--- src/rtl/mem_bus_rr_arbiter_pkg.sv ---
// mem_bus_rr_arbiter_pkg: ceres_param slice holding the lowX bus types and the arbiter state/config
package ceres_param;
    localparam int BLK_W = 64;
    localparam int MEM_ARB_NUM_REQ = 3;

    typedef enum logic [2:0] {
        SIZE_B    = 3'b000,
        SIZE_H    = 3'b001,
        SIZE_W    = 3'b010,
        SIZE_D    = 3'b011,
        SIZE_LINE = 3'b100,
        NO_SIZE   = 3'b111
    } mem_size_e;

    typedef struct packed {
        logic             valid;
        logic             rw;
        mem_size_e        rw_size;
        logic [31:0]      addr;
        logic [BLK_W-1:0] blk;
    } lowX_req_t;

    typedef struct packed {
        logic             valid;
        logic             ready;
        logic [BLK_W-1:0] blk;
    } lowX_res_t;

    typedef enum logic {ARB_IDLE, ARB_BUSY} mem_arb_state_e;
endpackage

--- src/rtl/mem_bus_rr_arbiter_picker.sv ---
// rr_picker: combinational round-robin search over a pending vector, starting at start and wrapping modulo N
module rr_picker #(
    parameter int N = 3,
    parameter int W = $clog2(N)
) (
    input  logic [N-1:0] pend,
    input  logic [W-1:0] start,
    input  logic [N-1:0] excl,
    output logic         found,
    output logic [W-1:0] idx
);
    logic [N-1:0] cand;

    assign cand = pend & ~excl;

    // Scan offsets from the far end back to start so the closest candidate is written last
    always_comb begin
        int c;
        c = 0;
        found = 1'b0;
        idx = '0;
        for (int k = N - 1; k >= 0; k--) begin
            c = int'(start) + k;
            c = (c >= N) ? c - N : c;
            if (cand[c[W-1:0]]) begin
                found = 1'b1;
                idx = c[W-1:0];
            end
        end
    end
endmodule

--- src/rtl/mem_bus_rr_arbiter.sv ---
// mem_bus_rr_arbiter: round-robin sharing of the lowX memory bus among NUM_REQ one-entry request slots (watchdog under MEM_ARB_TIMEOUT_EN)
module mem_bus_rr_arbiter
    import ceres_param::*;
#(
    parameter int NUM_REQ     = MEM_ARB_NUM_REQ,
    parameter int TIMEOUT_CYC = 1024
) (
    input  logic                       clk_i,
    input  logic                       rst_ni,
    input  lowX_req_t                  req_i [NUM_REQ],
    output lowX_res_t                  res_o [NUM_REQ],
    output lowX_req_t                  mem_bus_req_o,
    input  lowX_res_t                  mem_bus_res_i,
    output logic [$clog2(NUM_REQ)-1:0] grant_id_o,
    output logic                       busy_o,
    output logic                       timeout_o
);
    localparam int IW = $clog2(NUM_REQ);
    localparam lowX_req_t IDLE_REQ = '{rw_size: NO_SIZE, default: 0};

    mem_arb_state_e     state_q, state_d;
    logic [IW-1:0]      grant_q, grant_d, last_q, last_d, pick_start, pick_idx;
    logic [NUM_REQ-1:0] pend_q, pick_excl;
    lowX_req_t          slot_q [NUM_REQ];
    logic               busy, fire, resp, pick_found, unused_ready;

    function automatic logic [IW-1:0] wrap_inc(input logic [IW-1:0] x);
        return (x == IW'(NUM_REQ - 1)) ? '0 : x + 1'b1;
    endfunction

`ifdef MEM_ARB_TIMEOUT_EN
    logic [31:0] cnt_q;

    assign fire = busy && !mem_bus_res_i.valid && (cnt_q == 32'(TIMEOUT_CYC - 1));

    // Watchdog restarts on every entry into BUSY and counts while waiting for memory
    always_ff @(posedge clk_i or negedge rst_ni) begin
        if (!rst_ni) cnt_q <= '0;
        else if (state_d == ARB_BUSY && (!busy || resp)) cnt_q <= '0;
        else if (busy) cnt_q <= cnt_q + 1'b1;
    end
`else
    logic unused_timeout;

    assign fire = 1'b0;
    assign unused_timeout = (TIMEOUT_CYC == 0);
`endif

    assign busy         = state_q == ARB_BUSY;
    assign resp         = busy && (mem_bus_res_i.valid || fire);
    assign pick_start   = busy ? wrap_inc(grant_q) : wrap_inc(last_q);
    assign pick_excl    = busy ? (NUM_REQ'(1) << grant_q) : '0;
    assign grant_id_o   = grant_q;
    assign busy_o       = busy;
    assign timeout_o    = fire;
    assign unused_ready = mem_bus_res_i.ready;

    rr_picker #(.N(NUM_REQ), .W(IW)) u_picker (
        .pend  (pend_q),
        .start (pick_start),
        .excl  (pick_excl),
        .found (pick_found),
        .idx   (pick_idx)
    );

    // Next state: claim a winner from IDLE, and on a response hand straight over or drop to IDLE
    always_comb begin
        state_d = state_q;
        grant_d = grant_q;
        last_d  = last_q;
        if (!busy || resp) begin
            state_d = pick_found ? ARB_BUSY : ARB_IDLE;
            grant_d = pick_found ? pick_idx : grant_q;
        end
        if (resp) last_d = grant_q;
    end

    // FSM registers; last_q starts at the top slot so slot 0 has first priority
    always_ff @(posedge clk_i or negedge rst_ni) begin
        if (!rst_ni) begin
            state_q <= ARB_IDLE;
            grant_q <= '0;
            last_q  <= IW'(NUM_REQ - 1);
        end else begin
            state_q <= state_d;
            grant_q <= grant_d;
            last_q  <= last_d;
        end
    end

    // Request slots: capture a pulse into an empty slot, free the slot once it is served
    always_ff @(posedge clk_i or negedge rst_ni) begin
        if (!rst_ni) begin
            pend_q <= '0;
            for (int i = 0; i < NUM_REQ; i++) slot_q[i] <= IDLE_REQ;
        end else begin
            for (int i = 0; i < NUM_REQ; i++) begin
                if (resp && grant_q == IW'(i)) begin
                    pend_q[i] <= 1'b0;
                end else if (req_i[i].valid && !pend_q[i]) begin
                    pend_q[i] <= 1'b1;
                    slot_q[i] <= req_i[i];
                end
            end
        end
    end

    // Drive the granted slot onto the bus and route the response back with zero latency
    always_comb begin
        mem_bus_req_o = IDLE_REQ;
        if (busy) begin
            mem_bus_req_o = slot_q[grant_q];
            mem_bus_req_o.valid = 1'b1;
        end
        for (int i = 0; i < NUM_REQ; i++) begin
            res_o[i].valid = resp && grant_q == IW'(i);
            res_o[i].ready = !pend_q[i];
            res_o[i].blk   = (res_o[i].valid && mem_bus_res_i.valid) ? mem_bus_res_i.blk : '0;
        end
    end
endmodule
--- config.mk ---
export PLATFORM = ihp-sg13g2
export DESIGN_NAME = mem_bus_rr_arbiter
export DESIGN_NICKNAME = d
export VERILOG_FILES = /design/src/rtl/mem_bus_rr_arbiter_pkg.sv /design/src/rtl/mem_bus_rr_arbiter_picker.sv /design/src/rtl/mem_bus_rr_arbiter.sv
export SDC_FILE = /design/constraint.sdc
export NUM_CORES = 1
export LEC_CHECK = 0
export ABC_AREA = 1
export CAP_MARGIN = 20
export CELL_PAD_IN_SITES_DETAIL_PLACEMENT = 0
export CELL_PAD_IN_SITES_GLOBAL_PLACEMENT = 2
export CORE_UTILIZATION = 41
export DETAILED_ROUTE_END_ITERATION = 6
export DONT_BUFFER_PORTS = 1
export HOLD_SLACK_MARGIN = 0.1
export PLACE_DENSITY = 0.93
export REMOVE_ABC_BUFFERS = 1
export SYNTH_ARGS = -nofsm -noshare
export SYNTH_HDL_FRONTEND = slang
export SYNTH_HIERARCHICAL = 1
export SYNTH_SLANG_ARGS = --single-unit
export TNS_END_PERCENT = 20
--- constraint.sdc ---
create_clock -name clk_i -period 2.3 [get_ports clk_i]
set_input_delay 0.46 -clock clk_i [delete_from_list [all_inputs] [get_ports clk_i]]
set_output_delay 0.46 -clock clk_i [all_outputs]
set_load 0.05 [all_outputs]
==> run summary <==
CLOCKING
--------------------------------------------------------------------------------
Number of sinks driven by the clock tree                                     308
Number of levels the H-tree was split into                                     3
Clock buffers created by TritonCTS                                            48
Worst-path clk slew                                                      0.03 ns
Clock insertion delay at the later pin of the skew report                0.31 ns
Clock tree from TritonCTS                                                  built
Master cell of the clock root buffer                                sg13g2_buf_8
Clock buffer depth                                                             3

SETUP PATH
--------------------------------------------------------------------------------
CP required                                                              1.84 ns
Cell class contributing the biggest share of worst-path delay       buffers and inverters
Nature of the critical path endpoint                                 output port
Worst flop-to-flop path endpoint                                    grant_id_o[1]
Kind of start point of the critical path                               flip-flop
Critical path's largest stage delay                                      0.28 ns
Logic depth of the worst register-to-register path                            13
Worst path bufs/invs                                                           4
Worst path cell trace                                               buf_1, buf_1, buf_1, nand3_1, nand2_1, nor2b_1, nor2_1, buf_8
Data arrival time of the critical path                                   1.71 ns
Startpoint of the worst-slack reg-to-reg timing path                grant_id_o[0]
Most frequent cell on the critical path                             sg13g2_buf_1
Class of the most critical setup path                                 reg -> out
Worst Path Max Fanout                                                          8
Standard cell with the maximum stage delay on the critical path     sg13g2_dfrbpq_1
Slack of the worst reg-to-reg path                                       0.54 ns

HOLD PATH
--------------------------------------------------------------------------------
Start point of the worst min-delay path                             mem_bus_res_i[65]
Hold crit path type                                                    in -> reg
Worst hold path depth                                                          1
Worst Hold End                                                            busy_o

STA
--------------------------------------------------------------------------------
Transition at the pin with the smallest max-transition slack           0.4069 ns
Worst-case headroom to the max-slew limit                                 0.8377
Worst Skew                                                           0.005303 ns
Hold Vio Cnt, Final                                                            0
Number of endpoints failing setup at the final stage                           0
Fraction of the cycle the final worst path needs                          0.9438
Final Slew Violations                                                          0
Number of max-fanout violations in the final report                            0
Upper clock frequency limit                                            460.7 MHz
Post-layout min period                                                  2.171 ns
Unrepaired setup endpoints after global routing                             true

PLACED DESIGN
--------------------------------------------------------------------------------
Gpl congestion                                                            0.6885
Number of I/O port buffers                                                     0
Half-perimeter wire length after placement                              79.90 mm
Area of placed instances                                             0.03763 mm2
Number of cells after detailed placement                                    2595

DETAILED ROUTING
--------------------------------------------------------------------------------
Total via count after detailed routing                                     15968
Iteration count of the initial detailed-routing pass                           5
Routed length per placed instance                                       36.39 um
DRC errors left                                                                0
Detail Route Metal3 WL                                                  47.63 mm
Starting DRT DRC Count                                                       923
Detail Route Metal4 WL                                                  2.394 mm
Routed via count divided by cell count                                     6.030
Number of antenna-violating nets in the routed design                          0
Total wire length after detailed routing                                96.35 mm
Length of routed wiring on Metal2                                       46.14 mm

FLOORPLANNING
--------------------------------------------------------------------------------
# IOs                                                                        674
Area of the core                                                     0.07525 mm2
Vertical extent of the die                                              312.0 um
Horizontal die dimension                                                312.0 um
Num tapcells                                                                   0
Row cnt                                                                       72
Die outline area                                                     0.09736 mm2
Effective utilization at floorplan                                        0.4182

FINAL LAYOUT
--------------------------------------------------------------------------------
Count of filler cells inserted in the layout                                4200
Sequential cell area                                                 0.01509 mm2
Total area of multi-input combinational cells                        0.01283 mm2
Share of layout cells above drive strength 1                              0.1594
Layout Area Growth over Synthesis                                         26.17%
Total Nets Final                                                            3019
Post-route insts no fill                                                    2648
Antenna fix cells                                                              0
Post-route cell area                                                 0.03970 mm2

LOGIC SYNTHESIS
--------------------------------------------------------------------------------
Sequential share of the synthesized area                                  0.4795
Combined area of all synthesized cells                               0.03147 mm2
Synthesized area divided by synthesized cell count                     14.28 um2
Register bit total from synthesis                                            308
Number of distinct library cells after synthesis                              25
Number of warnings issued by yosys                                             4
Synth Instances                                                             2203

GLOBAL ROUTE
--------------------------------------------------------------------------------
Number of antenna violations at the first check in global routing              0
Largest net degree at the start of global routing                            309
Total GRT Usage                                                           0.1255
Number of global-route vias before repair                                  16590
Global-route wire length before repair                                  137.4 mm
GRT Residual Overflow                                                          0

POWER AND IR DROP
--------------------------------------------------------------------------------
Leakage power                                                            2579 nW
Max IR drop VDD                                                         35850 uV
PD cells                                                            695.5 mW/mm2

STATUS
--------------------------------------------------------------------------------
Outcome                                                             complete, no violations

RUN
--------------------------------------------------------------------------------
# Max-Cap Violations                                                           0

==> how the worst max path moves through the flow <==
stage | start | end | slack (ns) | depth (start not counted)
after global routing | grant_id_o[0] | mem_bus_req_o[32] | -0.03 | 8
final | grant_id_o[0] | mem_bus_req_o[57] | 0.13 | 8
after global placement | grant_id_o[1] | mem_bus_req_o[32] | 0.33 | 9
after floorplan | grant_id_o[0] | slot_q[202] | -3.66 | 5
after CTS | grant_id_o[1] | res_o[133] | 0.05 | 7
after detailed placement | busy_o | mem_bus_req_o[32] | 0.34 | 8
==> cells by family after synthesis <==
group                  after synthesis  share of synthesized area
flip-flops                         308                     0.4795
XOR/XNOR                             1                  0.0004613
buffers and inverters              272                     0.1126
AND/OR/NAND/NOR                   1606                     0.4027
AO/OA/AOI/OAI                       15                   0.004498
other                                1                  0.0002307
==> where the power goes <==
part / switching (W) / internal [W] / total, W
Clock: 0.00159 / 0.00281 / 0.00440
Sequential: 0.000825 / 0.0106 / 0.0114
Combinational: 0.00709 / 0.00474 / 0.0118
Total: 0.00951 / 0.0181 / 0.0276
==> per-layer routing <==
metal | part of all wire | global-route usage | vias to the layer above
Metal5 | 0.0020 | 0 | -
Metal3 | 0.49 | 0.2188 | 337
Metal1 | - | - | 8075
Metal4 | 0.025 | 0.002308 | 13
Metal2 | 0.48 | 0.2868 | 7543
==> cells in the mapped netlist <==
cell type        instances  area (um2)
sg13g2_nand2b_1         10       90.72
sg13g2_a221oi_1          1       14.52
sg13g2_nand3_1         458        4155
sg13g2_nand4_1           3       32.66
sg13g2_inv_4             1       10.89
sg13g2_xnor2_1           1       14.52
sg13g2_nor2_1          240        1742
sg13g2_buf_1            19       137.9
sg13g2_tielo             1       7.258
sg13g2_inv_2             1       7.258
sg13g2_inv_8             2       36.29
sg13g2_buf_8            49        1156
sg13g2_nand3b_1          1       12.70
sg13g2_nor2_2            7       76.20
sg13g2_nand2_2          17       185.1
sg13g2_nand2_1         835        6060
sg13g2_buf_16           12       544.3
sg13g2_dfrbpq_1        308       15090
sg13g2_buf_2            45       408.2
sg13g2_nor2b_1          34       308.4
sg13g2_o21ai_1           7       63.50
sg13g2_a21oi_1           7       63.50
sg13g2_inv_1            92       500.8
sg13g2_and2_1            1       9.072
sg13g2_buf_4            51       740.3
==> layout by cell type, fill, tap and decap left out, types with 17 or more instances in the layout <==
cell,n
sg13g2_buf_1,230
sg13g2_buf_16,41
sg13g2_buf_2,29
sg13g2_buf_8,305
sg13g2_dfrbpq_1,306
sg13g2_inv_1,92
sg13g2_nand2_1,835
sg13g2_nand2_2,17
sg13g2_nand3_1,458
sg13g2_nor2_1,239
sg13g2_nor2b_1,34
==> through the flow <==
stage               setup slack (ns)  hold WS (ns)    util  total power [W]  setup TNS (ns)
floorplan                     -3.659        0.2634       -          0.01745        -1276.59
global placement              0.3251        0.2739  0.4999          0.02298               0
detailed placement            0.3375        0.2771  0.5000          0.02322               0
CTS                          0.05435        0.1983  0.5272          0.02764               0
global route                -0.03404        0.1874  0.5276          0.02886        -0.04669
finish                        0.1293        0.2249  0.5276          0.02761               0
==> flip-flops by register name, indices dropped and copies added (netlist names) <==
register,flops
slot_q,300
pend_q,3
grant_id_o,2
last_q,2
busy_o,1
==> area by class of cell <==
class                      instances  share of cell area
sequential                       308              0.3801
inverter                          96             0.01398
clock buffer                      49             0.05105
multi-input combinational       1622              0.3232
timing repair buffer             571              0.2312
tie                                1           0.0001828
clock inverter                     1           0.0002742
==> repair_timing <==
item / 4_1_cts / 5_1_grt
resized for setup: 2 / 4
endpoints found under the setup margin: 1 / 58
pin swaps: 0 / 1
setup buffers: 0 / 3
cloned: 0 / 0
hold buffers: 0 / 0
(Power assumes the default switching activity.)
